[config.mk]
export PLATFORM = asap7
export DESIGN_NAME = regbank_requester_flat
export DESIGN_NICKNAME = d
export VERILOG_FILES = /design/src/rtl/regbank_requester_if.sv /design/src/rtl/regbank_requester.sv /design/src/flat_wrapper.sv
export SDC_FILE = /design/constraint.sdc
export NUM_CORES = 1
export LEC_CHECK = 0
export CAP_MARGIN = 10
export CORE_UTILIZATION = 40
export CORNER = WC
export DETAILED_ROUTE_END_ITERATION = 6
export DONT_BUFFER_PORTS = 1
export PLACE_DENSITY = 0.62
export SLEW_MARGIN = 20
export SYNTH_ARGS = -nofsm -noshare
export SYNTH_HDL_FRONTEND = slang
export SYNTH_SLANG_ARGS = --single-unit
[constraint.sdc]
# times in ps, capacitances in fF
create_clock -name clk -period 1090 [get_ports clk]
set_input_delay 109 -clock clk [delete_from_list [all_inputs] [get_ports clk]]
set_output_delay 109 -clock clk [all_outputs]
set_load 2 [all_outputs]
[src/rtl/regbank_requester_if.sv]
// Bundle of the command, response and register-bank signals around
// regbank_requester. The master view is the requester itself (it masters the
// bank and serves the decode stage); the slave view is everything around it.
interface regbank_requester_if #(
    parameter int DATA_W = 32,
    parameter int ADDR_W = 4
);
    // command port from decode
    logic              cmd_valid;
    logic              cmd_ready;
    logic              cmd_wr_en;
    logic [ADDR_W-1:0] cmd_wr_addr;
    logic [DATA_W-1:0] cmd_wr_data;
    logic              cmd_rd_a_en;
    logic [ADDR_W-1:0] cmd_rd_a_addr;
    logic              cmd_rd_b_en;
    logic [ADDR_W-1:0] cmd_rd_b_addr;

    // response port
    logic              rsp_valid;
    logic              rsp_ready;
    logic [DATA_W-1:0] rsp_a;
    logic [DATA_W-1:0] rsp_b;

    // toggle-trigger register bank port
    logic [ADDR_W-1:0] bank_addr;
    logic              bank_rw;
    logic [DATA_W-1:0] bank_data_in;
    logic              bank_trigger;
    logic [DATA_W-1:0] bank_data_out;

    modport master (
        input  cmd_valid, cmd_wr_en, cmd_wr_addr, cmd_wr_data,
        input  cmd_rd_a_en, cmd_rd_a_addr, cmd_rd_b_en, cmd_rd_b_addr,
        input  rsp_ready, bank_data_out,
        output cmd_ready, rsp_valid, rsp_a, rsp_b,
        output bank_addr, bank_rw, bank_data_in, bank_trigger
    );

    modport slave (
        output cmd_valid, cmd_wr_en, cmd_wr_addr, cmd_wr_data,
        output cmd_rd_a_en, cmd_rd_a_addr, cmd_rd_b_en, cmd_rd_b_addr,
        output rsp_ready, bank_data_out,
        input  cmd_ready, rsp_valid, rsp_a, rsp_b,
        input  bank_addr, bank_rw, bank_data_in, bank_trigger
    );
endinterface

[src/rtl/regbank_requester.sv]
// regbank_requester: accepts one operand-access command (optional write-back,
// then up to two operand reads), sequences each access over the register
// bank's toggle-trigger port and returns both read results on a valid/ready
// response. Accesses run strictly write, read A, read B so that a read of the
// register being written sees the new value.
module regbank_requester #(
    parameter int DATA_W        = 32,
    parameter int ADDR_W        = 4,
    parameter int SETTLE_CYCLES = 4
) (
    input  logic                 clk,
    input  logic                 rst_n,
    regbank_requester_if.master  io
);

    typedef enum logic [1:0] {
        ST_IDLE  = 2'd0,
        ST_SETUP = 2'd1,
        ST_WAIT  = 2'd2,
        ST_RESP  = 2'd3
    } state_e;

    // which access is currently presented to the bank
    typedef enum logic [1:0] {
        OP_NONE = 2'd0,
        OP_WR   = 2'd1,
        OP_RA   = 2'd2,
        OP_RB   = 2'd3
    } op_e;

    // counter value that marks the final WAIT edge
    localparam logic [3:0] SETTLE_LAST = 4'(SETTLE_CYCLES - 1);

    // first access still to do; bit 2 = write, bit 1 = read A, bit 0 = read B
    function automatic op_e pick_op(input logic [2:0] pend);
        op_e op;
        if (pend[2]) begin
            op = OP_WR;
        end else if (pend[1]) begin
            op = OP_RA;
        end else if (pend[0]) begin
            op = OP_RB;
        end else begin
            op = OP_NONE;
        end
        return op;
    endfunction

    // pending-flag bit owned by an access
    function automatic logic [2:0] op_mask(input op_e op);
        logic [2:0] m;
        case (op)
            OP_WR:   m = 3'b100;
            OP_RA:   m = 3'b010;
            OP_RB:   m = 3'b001;
            default: m = 3'b000;
        endcase
        return m;
    endfunction

    state_e            state_r,        state_nxt_s;
    logic [3:0]        cnt_r,          cnt_nxt_s;
    op_e               cur_op_r,       cur_op_nxt_s;
    logic [2:0]        pend_r,         pend_nxt_s;
    logic [ADDR_W-1:0] wr_addr_r,      wr_addr_nxt_s;
    logic [DATA_W-1:0] wr_data_r,      wr_data_nxt_s;
    logic [ADDR_W-1:0] ra_addr_r,      ra_addr_nxt_s;
    logic [ADDR_W-1:0] rb_addr_r,      rb_addr_nxt_s;
    logic [ADDR_W-1:0] bank_addr_r,    bank_addr_nxt_s;
    logic              bank_rw_r,      bank_rw_nxt_s;
    logic [DATA_W-1:0] bank_data_in_r, bank_data_in_nxt_s;
    logic              bank_trig_r,    bank_trig_nxt_s;
    logic [DATA_W-1:0] rsp_a_r,        rsp_a_nxt_s;
    logic [DATA_W-1:0] rsp_b_r,        rsp_b_nxt_s;
    logic              rsp_valid_r,    rsp_valid_nxt_s;

    logic              cmd_ready_s;
    logic              launch_s;
    logic [2:0]        launch_pend_s;
    op_e               launch_op_s;
    logic [ADDR_W-1:0] src_wr_addr_s;
    logic [DATA_W-1:0] src_wr_data_s;
    logic [ADDR_W-1:0] src_ra_addr_s;
    logic [ADDR_W-1:0] src_rb_addr_s;

    assign cmd_ready_s = (state_r == ST_IDLE) && !rsp_valid_r;

    // The first access is launched on the accept edge straight from the
    // command inputs; later accesses come from the captured command copy.
    assign src_wr_addr_s = (state_r == ST_IDLE) ? io.cmd_wr_addr   : wr_addr_r;
    assign src_wr_data_s = (state_r == ST_IDLE) ? io.cmd_wr_data   : wr_data_r;
    assign src_ra_addr_s = (state_r == ST_IDLE) ? io.cmd_rd_a_addr : ra_addr_r;
    assign src_rb_addr_s = (state_r == ST_IDLE) ? io.cmd_rd_b_addr : rb_addr_r;

    assign io.cmd_ready    = cmd_ready_s;
    assign io.rsp_valid    = rsp_valid_r;
    assign io.rsp_a        = rsp_a_r;
    assign io.rsp_b        = rsp_b_r;
    assign io.bank_addr    = bank_addr_r;
    assign io.bank_rw      = bank_rw_r;
    assign io.bank_data_in = bank_data_in_r;
    assign io.bank_trigger = bank_trig_r;

    // Next-state and next-output decode for the access sequencer.
    always_comb begin
        state_nxt_s        = state_r;
        cnt_nxt_s          = cnt_r;
        cur_op_nxt_s       = cur_op_r;
        pend_nxt_s         = pend_r;
        wr_addr_nxt_s      = wr_addr_r;
        wr_data_nxt_s      = wr_data_r;
        ra_addr_nxt_s      = ra_addr_r;
        rb_addr_nxt_s      = rb_addr_r;
        bank_addr_nxt_s    = bank_addr_r;
        bank_rw_nxt_s      = bank_rw_r;
        bank_data_in_nxt_s = bank_data_in_r;
        bank_trig_nxt_s    = bank_trig_r;
        rsp_a_nxt_s        = rsp_a_r;
        rsp_b_nxt_s        = rsp_b_r;
        rsp_valid_nxt_s    = rsp_valid_r;
        launch_s           = 1'b0;
        launch_pend_s      = 3'b000;
        launch_op_s        = OP_NONE;

        case (state_r)
            ST_IDLE: begin
                if (io.cmd_valid && cmd_ready_s) begin
                    wr_addr_nxt_s = io.cmd_wr_addr;
                    wr_data_nxt_s = io.cmd_wr_data;
                    ra_addr_nxt_s = io.cmd_rd_a_addr;
                    rb_addr_nxt_s = io.cmd_rd_b_addr;
                    // results of disabled reads must read back as zero
                    rsp_a_nxt_s   = {DATA_W{1'b0}};
                    rsp_b_nxt_s   = {DATA_W{1'b0}};
                    launch_s      = 1'b1;
                    launch_pend_s = {io.cmd_wr_en, io.cmd_rd_a_en, io.cmd_rd_b_en};
                    state_nxt_s   = ST_SETUP;
                end else begin
                    state_nxt_s = ST_IDLE;
                end
            end

            ST_SETUP: begin
                if (cur_op_r == OP_NONE) begin
                    // empty command: answer without touching the bank
                    rsp_valid_nxt_s = 1'b1;
                    state_nxt_s     = ST_RESP;
                end else begin
                    bank_trig_nxt_s = ~bank_trig_r;
                    cnt_nxt_s       = SETTLE_LAST;
                    state_nxt_s     = ST_WAIT;
                end
            end

            ST_WAIT: begin
                if (cnt_r != 4'd0) begin
                    cnt_nxt_s = cnt_r - 4'd1;
                end else begin
                    case (cur_op_r)
                        OP_RA:   rsp_a_nxt_s   = io.bank_data_out;
                        OP_RB:   rsp_b_nxt_s   = io.bank_data_out;
                        OP_WR:   bank_rw_nxt_s = 1'b1;
                        default: bank_rw_nxt_s = bank_rw_r;
                    endcase
                    if (pend_r != 3'b000) begin
                        launch_s      = 1'b1;
                        launch_pend_s = pend_r;
                        state_nxt_s   = ST_SETUP;
                    end else begin
                        cur_op_nxt_s    = OP_NONE;
                        rsp_valid_nxt_s = 1'b1;
                        state_nxt_s     = ST_RESP;
                    end
                end
            end

            ST_RESP: begin
                if (io.rsp_ready) begin
                    rsp_valid_nxt_s = 1'b0;
                    state_nxt_s     = ST_IDLE;
                end else begin
                    state_nxt_s = ST_RESP;
                end
            end

            default: begin
                state_nxt_s = ST_IDLE;
            end
        endcase

        // Present the next access to the bank one SETUP cycle before its toggle.
        if (launch_s) begin
            launch_op_s  = pick_op(launch_pend_s);
            cur_op_nxt_s = launch_op_s;
            pend_nxt_s   = launch_pend_s & ~op_mask(launch_op_s);
            case (launch_op_s)
                OP_WR: begin
                    bank_addr_nxt_s    = src_wr_addr_s;
                    bank_rw_nxt_s      = 1'b0;
                    bank_data_in_nxt_s = src_wr_data_s;
                end
                OP_RA: begin
                    bank_addr_nxt_s = src_ra_addr_s;
                    bank_rw_nxt_s   = 1'b1;
                end
                OP_RB: begin
                    bank_addr_nxt_s = src_rb_addr_s;
                    bank_rw_nxt_s   = 1'b1;
                end
                default: begin
                    bank_rw_nxt_s = 1'b1;
                end
            endcase
        end else begin
            launch_op_s = OP_NONE;
        end
    end

    // FSM state register.
    always_ff @(posedge clk or negedge rst_n) begin
        if (!rst_n) begin
            state_r <= ST_IDLE;
        end else begin
            state_r <= state_nxt_s;
        end
    end

    // Datapath and output registers; reset leaves the bank port on a read so
    // the trigger drop it causes can never be taken as a write.
    always_ff @(posedge clk or negedge rst_n) begin
        if (!rst_n) begin
            cnt_r          <= 4'd0;
            cur_op_r       <= OP_NONE;
            pend_r         <= 3'b000;
            wr_addr_r      <= {ADDR_W{1'b0}};
            wr_data_r      <= {DATA_W{1'b0}};
            ra_addr_r      <= {ADDR_W{1'b0}};
            rb_addr_r      <= {ADDR_W{1'b0}};
            bank_addr_r    <= {ADDR_W{1'b0}};
            bank_rw_r      <= 1'b1;
            bank_data_in_r <= {DATA_W{1'b0}};
            bank_trig_r    <= 1'b0;
            rsp_a_r        <= {DATA_W{1'b0}};
            rsp_b_r        <= {DATA_W{1'b0}};
            rsp_valid_r    <= 1'b0;
        end else begin
            cnt_r          <= cnt_nxt_s;
            cur_op_r       <= cur_op_nxt_s;
            pend_r         <= pend_nxt_s;
            wr_addr_r      <= wr_addr_nxt_s;
            wr_data_r      <= wr_data_nxt_s;
            ra_addr_r      <= ra_addr_nxt_s;
            rb_addr_r      <= rb_addr_nxt_s;
            bank_addr_r    <= bank_addr_nxt_s;
            bank_rw_r      <= bank_rw_nxt_s;
            bank_data_in_r <= bank_data_in_nxt_s;
            bank_trig_r    <= bank_trig_nxt_s;
            rsp_a_r        <= rsp_a_nxt_s;
            rsp_b_r        <= rsp_b_nxt_s;
            rsp_valid_r    <= rsp_valid_nxt_s;
        end
    end

endmodule

[src/flat_wrapper.sv]
// flat-port wrapper written by rule: the top's interface ports become plain ports
module regbank_requester_flat 
#(
    parameter int DATA_W        = 32,
    parameter int ADDR_W        = 4,
    parameter int SETTLE_CYCLES = 4
)
  (clk, rst_n, io_cmd_valid, io_cmd_wr_en, io_cmd_wr_addr, io_cmd_wr_data, io_cmd_rd_a_en, io_cmd_rd_a_addr, io_cmd_rd_b_en, io_cmd_rd_b_addr, io_rsp_ready, io_bank_data_out, io_cmd_ready, io_rsp_valid, io_rsp_a, io_rsp_b, io_bank_addr, io_bank_rw, io_bank_data_in, io_bank_trigger);
  regbank_requester_if #(.DATA_W(DATA_W), .ADDR_W(ADDR_W)) io_i ();
  input  logic clk;
  input  logic rst_n;
  input wire logic [$bits(io_i.cmd_valid)-1:0] io_cmd_valid;
  input wire logic [$bits(io_i.cmd_wr_en)-1:0] io_cmd_wr_en;
  input wire logic [$bits(io_i.cmd_wr_addr)-1:0] io_cmd_wr_addr;
  input wire logic [$bits(io_i.cmd_wr_data)-1:0] io_cmd_wr_data;
  input wire logic [$bits(io_i.cmd_rd_a_en)-1:0] io_cmd_rd_a_en;
  input wire logic [$bits(io_i.cmd_rd_a_addr)-1:0] io_cmd_rd_a_addr;
  input wire logic [$bits(io_i.cmd_rd_b_en)-1:0] io_cmd_rd_b_en;
  input wire logic [$bits(io_i.cmd_rd_b_addr)-1:0] io_cmd_rd_b_addr;
  input wire logic [$bits(io_i.rsp_ready)-1:0] io_rsp_ready;
  input wire logic [$bits(io_i.bank_data_out)-1:0] io_bank_data_out;
  output wire logic [$bits(io_i.cmd_ready)-1:0] io_cmd_ready;
  output wire logic [$bits(io_i.rsp_valid)-1:0] io_rsp_valid;
  output wire logic [$bits(io_i.rsp_a)-1:0] io_rsp_a;
  output wire logic [$bits(io_i.rsp_b)-1:0] io_rsp_b;
  output wire logic [$bits(io_i.bank_addr)-1:0] io_bank_addr;
  output wire logic [$bits(io_i.bank_rw)-1:0] io_bank_rw;
  output wire logic [$bits(io_i.bank_data_in)-1:0] io_bank_data_in;
  output wire logic [$bits(io_i.bank_trigger)-1:0] io_bank_trigger;
  assign io_i.cmd_valid = io_cmd_valid;
  assign io_i.cmd_wr_en = io_cmd_wr_en;
  assign io_i.cmd_wr_addr = io_cmd_wr_addr;
  assign io_i.cmd_wr_data = io_cmd_wr_data;
  assign io_i.cmd_rd_a_en = io_cmd_rd_a_en;
  assign io_i.cmd_rd_a_addr = io_cmd_rd_a_addr;
  assign io_i.cmd_rd_b_en = io_cmd_rd_b_en;
  assign io_i.cmd_rd_b_addr = io_cmd_rd_b_addr;
  assign io_i.rsp_ready = io_rsp_ready;
  assign io_i.bank_data_out = io_bank_data_out;
  assign io_cmd_ready = io_i.cmd_ready;
  assign io_rsp_valid = io_i.rsp_valid;
  assign io_rsp_a = io_i.rsp_a;
  assign io_rsp_b = io_i.rsp_b;
  assign io_bank_addr = io_i.bank_addr;
  assign io_bank_rw = io_i.bank_rw;
  assign io_bank_data_in = io_i.bank_data_in;
  assign io_bank_trigger = io_i.bank_trigger;
  regbank_requester #(.DATA_W(DATA_W), .ADDR_W(ADDR_W), .SETTLE_CYCLES(SETTLE_CYCLES)) u_core (.clk(clk), .rst_n(rst_n), .io(io_i));
endmodule
# Yosys cells after proc, flatten, opt, wreduce, memory -nomap -nowiden
# Cells that the tools add are included.
# W data, S select, Z words.
[word_totals]
reg_bits = 158
inputBits = 83
out_inout_bits = 104
[op_classes]
add_sub_neg = 1
eq_ne = 20
muxes = 49
bitwise_logic = 4
reduce_logical = 23
[op_table]
columns = ["cell", "count"]
rows = [
  ["$mux W32", 6],
  ["$pmux W32 S2", 2],
  ["$mux W2", 11],
  ["$mux W4", 5],
  ["$mux W1", 14],
  ["$ne A2 B2 Y1 const B", 7],
  ["$eq A2 B2 Y1 const B", 6],
  ["$mux W3", 4],
  ["$pmux W4 S3", 1],
  ["$pmux W3 S3", 1],
  ["$reduce_and A3 Y1", 3],
  ["$reduce_bool A3 Y1", 3],
  ["$ne A2 B1 Y1 const B", 4],
  ["$pmux W2 S4", 1],
  ["$pmux W4 S2", 1],
  ["$reduce_and A2 Y1", 4],
  ["$reduce_and A4 Y1", 2],
  ["$reduce_bool A2 Y1", 4],
  ["$eq A2 B1 Y1 const B", 3],
  ["$pmux W3 S2", 1],
  ["$reduce_and A5 Y1", 1],
  ["$logic_not A2 Y1", 2],
  ["$reduce_bool A4 Y1", 1],
  ["$sub A4 B1 Y4 const B", 1],
  ["other kinds (7)", 9],
]

# Logic depth before layout (Yosys ltp)
# Gate-level depths: netlist of the first run.
[logic_depth]
word_depth = 14
depth_mapped = 8

# Least setup slack after synthesis of the first run
# No wires, ideal clock.
[synth_timing]
path_kind = "register -> register"
from = "register u_core.cnt_r[1]"
to = "register u_core.rsp_a_r[10], in the netlist u_core.io.rsp_a[10]"
setup_time_ps = 34.6
arrival_time_ps = 373.8
t_required_ps = 1055.4
setup_slack_ps = 681.6
path_stages_with_launch = 8
path_buffers = 3
cell_sequence = "DFFASRHQNx1 BUFx6f AND4x2 AND3x4 OA22x2 BUFx6f BUFx3 AO21x1"
[synth_via]
elab_chain_len = 3
[synth_rtl]
columns = ["element", "line_no", "rtl"]
rows = [
  ["start: declaration", "regbank_requester.sv:62", "logic [3:0] cnt_r, cnt_nxt_s;"],
  ["start signal: assignment", "regbank_requester.sv:247", "cnt_r <= cnt_nxt_s;"],
  ["$reduce_bool A4 Y1", "regbank_requester.sv:156", "if (cnt_r != 4'd0) begin"],
  ["$ne A2 B2 Y1 (no source line)", "-", ""],
  ["$reduce_and A4 Y1 (no source line)", "-", ""],
  ["end signal: assignment", "regbank_requester.sv:243", "rsp_a_r <= {DATA_W{1'b0}};"],
  ["end signal: assignment", "regbank_requester.sv:258", "rsp_a_r <= rsp_a_nxt_s;"],
  ["end: declaration", "regbank_requester.sv:73", "logic [DATA_W-1:0] rsp_a_r, rsp_a_nxt_s;"],
]
# Every way passes these cells.
# A chain may end at the register's enable or synchronous reset.

# Final worst setup path of the first run
[layout_timing]
from = "register u_core.state_r[1]"
to = "register u_core.rsp_a_r[12], in the netlist u_core.io.rsp_a[12]"
[layout_via]
elab_chain_len = 5
elab_cells_between_ends = 10
classes_between = "4 x eq/ne; 1 x mux; 5 x reduce/logical"
[layout_rtl]
columns = ["element", "line_no", "rtl"]
rows = [
  ["start: declaration", "regbank_requester.sv:61", "state_e state_r, state_nxt_s;"],
  ["start signal: assignment", "regbank_requester.sv:224", "state_r <= state_nxt_s;"],
  ["$logic_not A2 Y1", "regbank_requester.sv:86, regbank_requester.sv:125", ""],
  ["$logic_and A1 B1 Y1", "regbank_requester.sv:86", "assign cmd_ready_s = (state_r == ST_IDLE) && !rsp_valid_r;"],
  ["$logic_and A1 B1 Y1", "regbank_requester.sv:127", "if (io.cmd_valid && cmd_ready_s) begin"],
  ["$ne A2 B2 Y1 (no source line)", "-", ""],
  ["$reduce_and A4 Y1 (no source line)", "-", ""],
]
# Several ways; a longest one is shown, not always the timed one.

==> impl_metrics.yaml, run 1 <==
worst_setup_path:
  crit_type: "flip-flop to flip-flop"
  crit_chain: "INVx2 -> NAND2x1 -> OA22x2 -> BUFx3 -> NOR2x1 -> AO21x1"
  cp_slowest_cell: "DFFASRHQNx1"
  cp-start-kind: "flip-flop"
  arrival_ps: 794
  required_ps: 1203
  reg2reg_slack_ps: 408
  max_stage_delay_ps: 138
  endpoint_kind: "flip-flop"
  path_max_fanout: 48
global_routing:
  grt_pass1_vias: 6517
  grt.total_usage_pct: 7.99
  overflow: 0
  grt_max_degree: 158
  grt_pass1_wl_um: 3530
pwr:
  ir_worst_vdd_v: 0.00218
  power_mw: 0.583
  p_leak_nw: 1170
  pwr_density_cell_nw_per_um2: 4550
cts:
  cts_made_buffers: 17
  clk_pin_slew_ps: 26
  clockBufferDepth: 2
  cts_setup_buffers: 0
  tritoncts: "done"
  holdBufCountCts: 47
  cts_root_buf: "BUFx4"
  htree_levels: 4
  insertion_delay_ps: 126
  cts.sinks: 157
logic_synthesis:
  yosys.area.top_type: "DFFASRHQNx1"
  synth-seq-cells: 157
  synth_area_sq_um: 112
  syn_avg_cell_area_sq_um: 0.147
  synth_cell_types: 34
  synthTopCellsByArea: "DFFASRHQNx1 (53%), AO21x1 (9.4%), NOR2x1 (9.4%), INVx1 (4.4%), OA211x2 (3.7%)"
  synth_top_cell_area_share_pct: 53.0
  ys_warn_count: 1
  ys_seq_area_share_pct: 53.0
  postSynthCellCount: 764
drt:
  drtAntennaViolNets: 0
  firstDrtPassIters: 4
  vias_per_cell: 6.68
  route.vias.total: 7231
  routed_wl_um: 2310
  detail_route.wl_per_cell_um: 2.13
  drcViolationCount: 0
  drt-initial-drc-count: 235
timing:
  worst_slew_pin_slew_ps: 229
  fin_crit_sh_pct: 62.6
  final.setup.tns_ps: 0
  finalSetupViolCount: 0
  rsz0062_at_grt: "false"
  fin_skew_ps: 8.68
  hold_viol: 0
  period_needed_ps: 682
  relSlewSlack_pct: 28.6
  fmax_ghz: 1.47
  drv_slew: 0
final_layout:
  post_route_cells_drive_above_1_share_pct: 16.5
  final_cell_mix: "DFFASRHQNx1 (157), TIEHIx1 (157), NOR2x1 (120), AO21x1 (120), INVx1 (111)"
  fill_cells: 1419
  final_nets: 1030
  synthToLayoutAreaGrowth_pct: 14.2
  antennaDiodeCount: 0
floorplan:
  pin_count: 187
  start_util_pct: 40.9
  die_area_sq_um: 352
  die_h_um: 18.8
  fp.coreArea_sq_um: 275
  fp.dieW_um: 18.8
  rows: 61
job:
  max_cap_violations: 0
min_path:
  hp-class: "primary input to flip-flop"
placement:
  dpl.hpwl_um: 1530
  io_buffer_count: 0
  place_congestion: 0.542
status:
  status: "completed"
==> where the power goes <==
group	leakage [nW]	total [mW]	switching [mW]	internal [mW]
clock network	92.8	0.114	0.0540	0.0594
logic	701	0.215	0.119	0.0954
registers	374	0.255	0.0449	0.209
==> final cells by class <==
cell class	instances	area (sq um)	area share, %
repair buffers	62	6.11	4.77
multi-input cells	440	42.2	33.0
clock buffers	20	3.72	2.90
tie cells	157	6.87	5.36
clock inverters	12	1.27	0.990
well taps	122	3.56	2.78
inverters	112	4.91	3.83
flip-flops and latches	157	59.5	46.4
==> state kept, by name (all words and copies together), names as in the netlist <==
register	cells
u_core.io.bank_data_in	32
u_core.io.rsp_a	32
u_core.io.rsp_b	32
u_core.wr_data_r	32
u_core.cnt_r	4
u_core.io.bank_addr	4
u_core.ra_addr_r	4
u_core.rb_addr_r	4
u_core.wr_addr_r	4
u_core.cur_op_r	2
u_core.pend_r	2
u_core.state_r	2
u_core.io.bank_rw	1
u_core.io.bank_trigger	1
u_core.io.rsp_valid	1
==> final timing paths <==
check | to | depth (start not counted) | start
worst min-delay path | u_core.io.rsp_b[4]$_DFFE_PN0P_ | 2 | io_bank_data_out[4]
worst max-delay path | u_core.io.rsp_a[12]$_DFFE_PN0P_ | 6 | u_core.state_r[1]$_DFFE_PN0P_
worst min register to register | u_core.io.bank_data_in[22]$_DFFE_PN0P_ | 1 | u_core.io.bank_data_in[22]$_DFFE_PN0P_
min in group asynchronous | u_core.io.bank_data_in[1]$_DFFE_PN0P_ | 3 | rst_n
worst max register to register | u_core.io.rsp_a[12]$_DFFE_PN0P_ | 6 | u_core.state_r[1]$_DFFE_PN0P_
max in group asynchronous | u_core.io.bank_rw$_DFFE_PN1P_ | 4 | rst_n
==> metal layers <==
metal  wire length [um]  part of all wire, %  vias up  global-route usage, %
M7                    0                    0        -                      0
M6                    0                    0        0                      0
M5                  135                  5.9        0                   3.18
M4                  276                   12      107                   3.44
M3                 1020                   44      475                   14.3
M2                  873                   38     3972                   18.9
M1                    -                    -     2677                      -
==> Yosys cell counts <==
cell type and n:
BUFx3 14, AOI22x1 1, AND4x1 2, OA211x2 36
AO22x1 1, DFFASRHQNx1 157, BUFx2 30, OAI22x1 1
TIEHIx1 1, BUFx12f 6, XNOR2x2 1, INVx1 112
AND2x2 4, NAND2x2 2, AND5x1 1, OR2x2 3
AO221x1 2, AND4x2 2, AO32x1 5, OA22x2 4
NAND2x1 45, AND3x1 36, OR3x1 3, AOI21x1 35
OR5x2 1, BUFx6f 4, XOR2x2 1, AOI211x1 3
AO21x1 120, AND3x4 1, NOR2x1 120, OA21x2 8
NAND3x1 1, OAI21x1 1
==> logic make-up after synthesis <==
group,count (synthesis),synth area share [%]
AOI/OAI and AO/OA,217,19.7
xor gates and xnor gates,2,0.286
buffers and inverters,166,9.32
DFF,157,53.0
other,1,0.0390
and+or+nand+nor,221,17.6
==> through the flow <==
| step | instance area (sq um) | cells | setup WS [ps] | hold slack, ps | utilization [%] |
|---|---|---|---|---|---|
| after floorplan | 119 | 920 | 682 | 66.2 | - |
| after global placement | 118 | 995 | 429 | 83.6 | 42.8 |
| after detailed placement | 118 | 995 | 419 | 83.6 | 42.8 |
| after CTS | 126 | 1074 | 411 | 5.27 | 45.9 |
| after global routing | 128 | 1082 | 383 | 1.23 | 46.6 |
| final | 128 | 1082 | 408 | 9.33 | 46.6 |
==> worst max-delay path, delay by kind of cell (launching register included) <==
family	cells	cell delay (ps)
buffers and inverters	2	243
AO/OA/AOI/OAI	2	134
AND/OR/NAND/NOR	2	128
flip-flops	1	138
Note: power is estimated with default switching activity, not from simulation.
==> run 2: changes to the inputs <==
==> constraint.sdc (replaced) <==
# times in ps, capacitances in fF
create_clock -name clk -period 675 [get_ports clk]
set_input_delay 67.5 -clock clk [delete_from_list [all_inputs] [get_ports clk]]
set_output_delay 67.5 -clock clk [all_outputs]
set_load 2 [all_outputs]
==> run 2 against run 1 <==
Clock power increased by 67%. Clock skew is 1.4 ps higher. Hold slack worse by 3.0 ps. Worst setup slack worse by 330 ps. Maximum frequency grew 15%. Clock-buffer cell count fell by 3. Sequential power increased by 62%. Cell area up 9.4%. First-iteration DRC count is 24% lower. Total power up 73%.
==> impl_metrics.yaml, run 2 (synthesized netlist as in run 1, its figures left out) <==
status:
  status: "completed"
drt:
  detail_route.wl_per_cell_um: 1.94
  route.vias.total: 8076
  drt-initial-drc-count: 179
  vias_per_cell: 6.48
  drcViolationCount: 0
  firstDrtPassIters: 4
  drtAntennaViolNets: 0
  routed_wl_um: 2420
floorplan:
  rows: 61
  die_area_sq_um: 352
  pin_count: 187
  start_util_pct: 40.9
  fp.dieW_um: 18.8
  die_h_um: 18.8
  fp.coreArea_sq_um: 275
worst_setup_path:
  endpoint_kind: "flip-flop"
  path_max_fanout: 79
  crit_buf_inv: 3
  cp_top_family: "buffers and inverters"
  cp_slowest_cell: "DFFASRHQNx1"
  required_ps: 791
  crit_path_frequent_cell: "BUFx2"
  crit_chain: "AND4x1 -> BUFx2 -> BUFx6f -> NOR2x1 -> AO21x1 -> BUFx2"
  arrival_ps: 709
  crit_type: "flip-flop to flip-flop"
  max_stage_delay_ps: 139
  cp-start-kind: "flip-flop"
final_layout:
  post_route_cells_drive_above_1_share_pct: 28.6
  synthToLayoutAreaGrowth_pct: 24.9
  final_nets: 1194
  final_cell_mix: "BUFx2 (216), DFFASRHQNx1 (157), TIEHIx1 (157), NOR2x1 (120), AO21x1 (120)"
  layout_commonest_cell: "BUFx2"
  antennaDiodeCount: 0
pwr:
  pwr_density_cell_nw_per_um2: 7210
  p_leak_nw: 1320
  ir_worst_vdd_v: 0.00415
  power_mw: 1.01
placement:
  place_congestion: 0.542
  io_buffer_count: 0
  dpl.hpwl_um: 1560
global_routing:
  grt_max_degree: 158
  overflow: 0
  grt.total_usage_pct: 8.40
  grt_pass1_wl_um: 3790
  grt_pass1_vias: 7382
cts:
  htree_levels: 4
  cts_setup_buffers: 0
  insertion_delay_ps: 129
  clockBufferDepth: 2
  clk_pin_slew_ps: 27
  cts.sinks: 157
  cts_root_buf: "BUFx4"
  tritoncts: "done"
  holdBufCountCts: 205
  cts_made_buffers: 17
timing:
  rsz0062_at_grt: "false"
  period_needed_ps: 593
  worst_slew_pin_slew_ps: 236
  final.setup.tns_ps: 0
  hold_viol: 0
  fmax_ghz: 1.69
  drv_slew: 0
  fin_crit_sh_pct: 87.8
  fin_skew_ps: 10.1
  finalSetupViolCount: 0
  relSlewSlack_pct: 26.2
min_path:
  hp-class: "primary input to asynchronous set/reset pin"
job:
  max_cap_violations: 0
## run 2: area by class of cell
class | count | area (sq um)
clock buffer | 17 | 3.37
clock inverter | 15 | 2.20
fill | 1352 | 135
inverter | 112 | 4.91
multi-input combinational | 440 | 42.2
sequential | 157 | 59.5
tap | 122 | 3.56
tie | 157 | 6.87
timing repair buffer | 226 | 17.6
## run 2: where the power goes
part | total, mW | switching [mW] | internal [mW] | leakage (nW)
Clock | 0.190 | 0.0962 | 0.0937 | 97.5
Combinational | 0.409 | 0.210 | 0.198 | 850
Sequential | 0.412 | 0.0734 | 0.338 | 374
Total | 1.01 | 0.380 | 0.630 | 1320
## run 2: worst paths after layout
check / start / to / slack [ps] / depth (start not counted)
max: u_core.state_r[1]$_DFFE_PN0P_ / u_core.wr_data_r[12]$_DFFE_PN0P_ / 82 / 6
min: rst_n / u_core.wr_data_r[20]$_DFFE_PN0P_ / 6 / 4
max reg2reg: u_core.state_r[1]$_DFFE_PN0P_ / u_core.wr_data_r[12]$_DFFE_PN0P_ / 82 / 6
min reg2reg: u_core.io.bank_data_in[19]$_DFFE_PN0P_ / u_core.io.bank_data_in[19]$_DFFE_PN0P_ / 83 / 1
max in group asynchronous: rst_n / u_core.io.bank_rw$_DFFE_PN1P_ / 514 / 5
min in group clk: io_rsp_ready / u_core.io.rsp_valid$_DFFE_PN0P_ / 12 / 4
## run 2: through the flow
stage	setup WS, ps	instances	instance area, sq um	hold slack, ps	util [%]
finish	82.2	1246	140	6.33	51.0
detailed placement	146	1003	118	43.7	43.1
CTS	110	1240	139	2.34	50.6
global placement	150	1003	118	43.9	43.1
floorplan	267	920	119	24.7	-
global route	66.3	1246	140	1.90	51.0
## run 2: routing by layer
| layer | vias up | routed length (um) | track usage, % |
|---|---|---|---|
| M1 | 3005 | - | - |
| M2 | 4439 | 923 | 19.9 |
| M3 | 522 | 1120 | 15.7 |
| M4 | 110 | 262 | 3.15 |
| M5 | 0 | 115 | 2.82 |
| M6 | 0 | 0 | 0 |
| M7 | - | 0 | 0 |
## run 2: tightest hold or removal path: cells and delay by family
kind | cells | cell delay (ps)
buf+inv | 4 | 109
==> run 3: changes to the inputs <==
==> constraint.sdc (replaced) <==
# times in ps, capacitances in fF
create_clock -name clk -period 675 [get_ports clk]
set_input_delay 33.75 -clock clk [delete_from_list [all_inputs] [get_ports clk]]
set_output_delay 33.75 -clock clk [all_outputs]
set_load 2 [all_outputs]
==> run 3 against run 2 <==
Register-to-register slack gained 4 ps. Routed wire length increased by 2.8%. First-iteration DRC count rose by 42%. Maximum frequency up 0.61%. Worst setup slack improved by 3.6 ps. Die area did not move. Via count rose by 5.6%. Sequential share of layout area decreased by 2.3 points. Sequential cell count unchanged. Total power is 2.9% higher.
==> impl_metrics.yaml, run 3 (synthesized netlist as in run 1, its figures left out) <==
timing:
  fin_crit_sh_pct: 87.3
  drv_slew: 0
  period_needed_ps: 589
  rsz0062_at_grt: "false"
  holdWs_ps: 8.74
  relSlewSlack_pct: 24.8
  finalSetupViolCount: 0
  fin_skew_ps: 9.66
  fin_ws_ps: 85.8
  worst_slew_pin_slew_ps: 241
  hold_viol: 0
  final.setup.tns_ps: 0
  fmax_ghz: 1.70
job:
  max_cap_violations: 0
pwr:
  ir_worst_vdd_v: 0.00446
  p_leak_nw: 1440
  pwr_density_cell_nw_per_um2: 7020
floorplan:
  die_h_um: 18.8
  fp.coreArea_sq_um: 275
  die_area_sq_um: 352
  rows: 61
  pin_count: 187
  fp.dieW_um: 18.8
  start_util_pct: 40.9
final_layout:
  fill_cells: 1363
  antennaDiodeCount: 0
  final_nets: 1311
  layout_commonest_cell: "BUFx2"
  post_route_cells_drive_above_1_share_pct: 35.4
  final_cell_mix: "BUFx2 (334), DFFASRHQNx1 (157), TIEHIx1 (157), NOR2x1 (120), AO21x1 (120)"
  synthToLayoutAreaGrowth_pct: 31.9
worst_setup_path:
  cp-start-kind: "flip-flop"
  r2r-start: "u_core.state_r[1]$_DFFE_PN0P_"
  endpoint_kind: "flip-flop"
  critPathLaunch: "u_core.state_r[1]$_DFFE_PN0P_"
  reg2reg_slack_ps: 86
  r2r_end: "u_core.wr_data_r[11]$_DFFE_PN0P_"
  path_max_fanout: 79
  crit_type: "flip-flop to flip-flop"
  r2r_cells: 6
  arrival_ps: 705
  crit_path_end: "u_core.wr_data_r[11]$_DFFE_PN0P_"
  required_ps: 791
placement:
  dpl.hpwl_um: 1560
  io_buffer_count: 0
  place_ws_ps: 146
  place_congestion: 0.542
cts:
  clk_pin_slew_ps: 26
  cts_root_buf: "BUFx4"
  clockBufferDepth: 2
  cts.sinks: 157
  cts_setup_buffers: 0
  cts_made_buffers: 17
  insertion_delay_ps: 128
  tritoncts: "done"
  holdBufCountCts: 208
  htree_levels: 4
drt:
  detail_route.wl_per_cell_um: 1.83
  routed_wl_um: 2490
  drcViolationCount: 0
  drt-initial-drc-count: 254
  firstDrtPassIters: 4
  vias_per_cell: 6.26
  route.vias.total: 8529
  drtAntennaViolNets: 0
status:
  status: "completed"
min_path:
  hp-class: "primary input to asynchronous set/reset pin"
global_routing:
  grt.total_usage_pct: 8.36
  grt_pass1_wl_um: 3760
  grt_max_degree: 103
  overflow: 0
  grt_pass1_vias: 7504
## run 3: cell types whose count changed in the layout (fill, tap and decap cells not counted), sizes merged
cell	change
BUF	+117
## run 3: where the power goes
part	switching, mW	internal [mW]	leakage, nW	total [mW]
clock network	0.0954	0.0937	97.5	0.189
logic	0.218	0.219	968	0.439
registers	0.0736	0.338	374	0.412
total	0.387	0.651	1440	1.04
## run 3: worst min path at each step
stage,depth (start not counted),to,startpoint
6_report,4,u_core.io.bank_data_in[3]$_DFFE_PN0P_,rst_n
5_1_grt,5,u_core.io.rsp_b[24]$_DFFE_PN0P_,io_bank_data_out[24]
4_1_cts,2,u_core.io.rsp_a[19]$_DFFE_PN0P_,io_bank_data_out[19]
3_5_place_dp,0,u_core.io.bank_data_in[22]$_DFFE_PN0P_,rst_n
3_3_place_gp,0,u_core.wr_data_r[19]$_DFFE_PN0P_,rst_n
2_1_floorplan,0,u_core.io.bank_rw$_DFFE_PN1P_,rst_n
## run 3: area by class of cell
cell class	instances	area, sq um	area share, %
Sequential cell	157	59.5	40.2
Multi-Input combinational cell	440	42.2	28.5
Timing Repair Buffer	343	25.5	17.2
Tie cell	157	6.87	4.64
Inverter	112	4.91	3.32
Tap cell	122	3.56	2.40
Clock buffer	17	3.37	2.27
Clock inverter	15	2.20	1.49
## run 3: worst max-delay path: stages, from the launching register on
cell and delay (ps):
DFFASRHQNx1 139, AND4x1 76, BUFx2 91, BUFx6f 102
NOR2x1 46, AO21x1 41, BUFx2 31
## run 3: layer usage
layer / up-vias / share of wire (%) / wire length, um / track usage, %
M7: - / 0 / 0 / 0
M6: 0 / 0 / 0 / 0
M5: 0 / 3.9 / 98 / 2.61
M4: 115 / 11 / 265 / 3.26
M3: 547 / 47 / 1180 / 16.0
M2: 4628 / 38 / 944 / 19.4
M1: 3239 / - / - / -
## run 3: stage by stage
step	util (%)	instance area [sq um]	power (mW)	instances
floorplan	-	119	0.736	920
global placement	43.1	118	0.754	1003
detailed placement	43.1	118	0.755	1003
CTS	50.7	139	1.03	1243
global route	53.9	148	1.08	1363
finish	53.9	148	1.04	1363
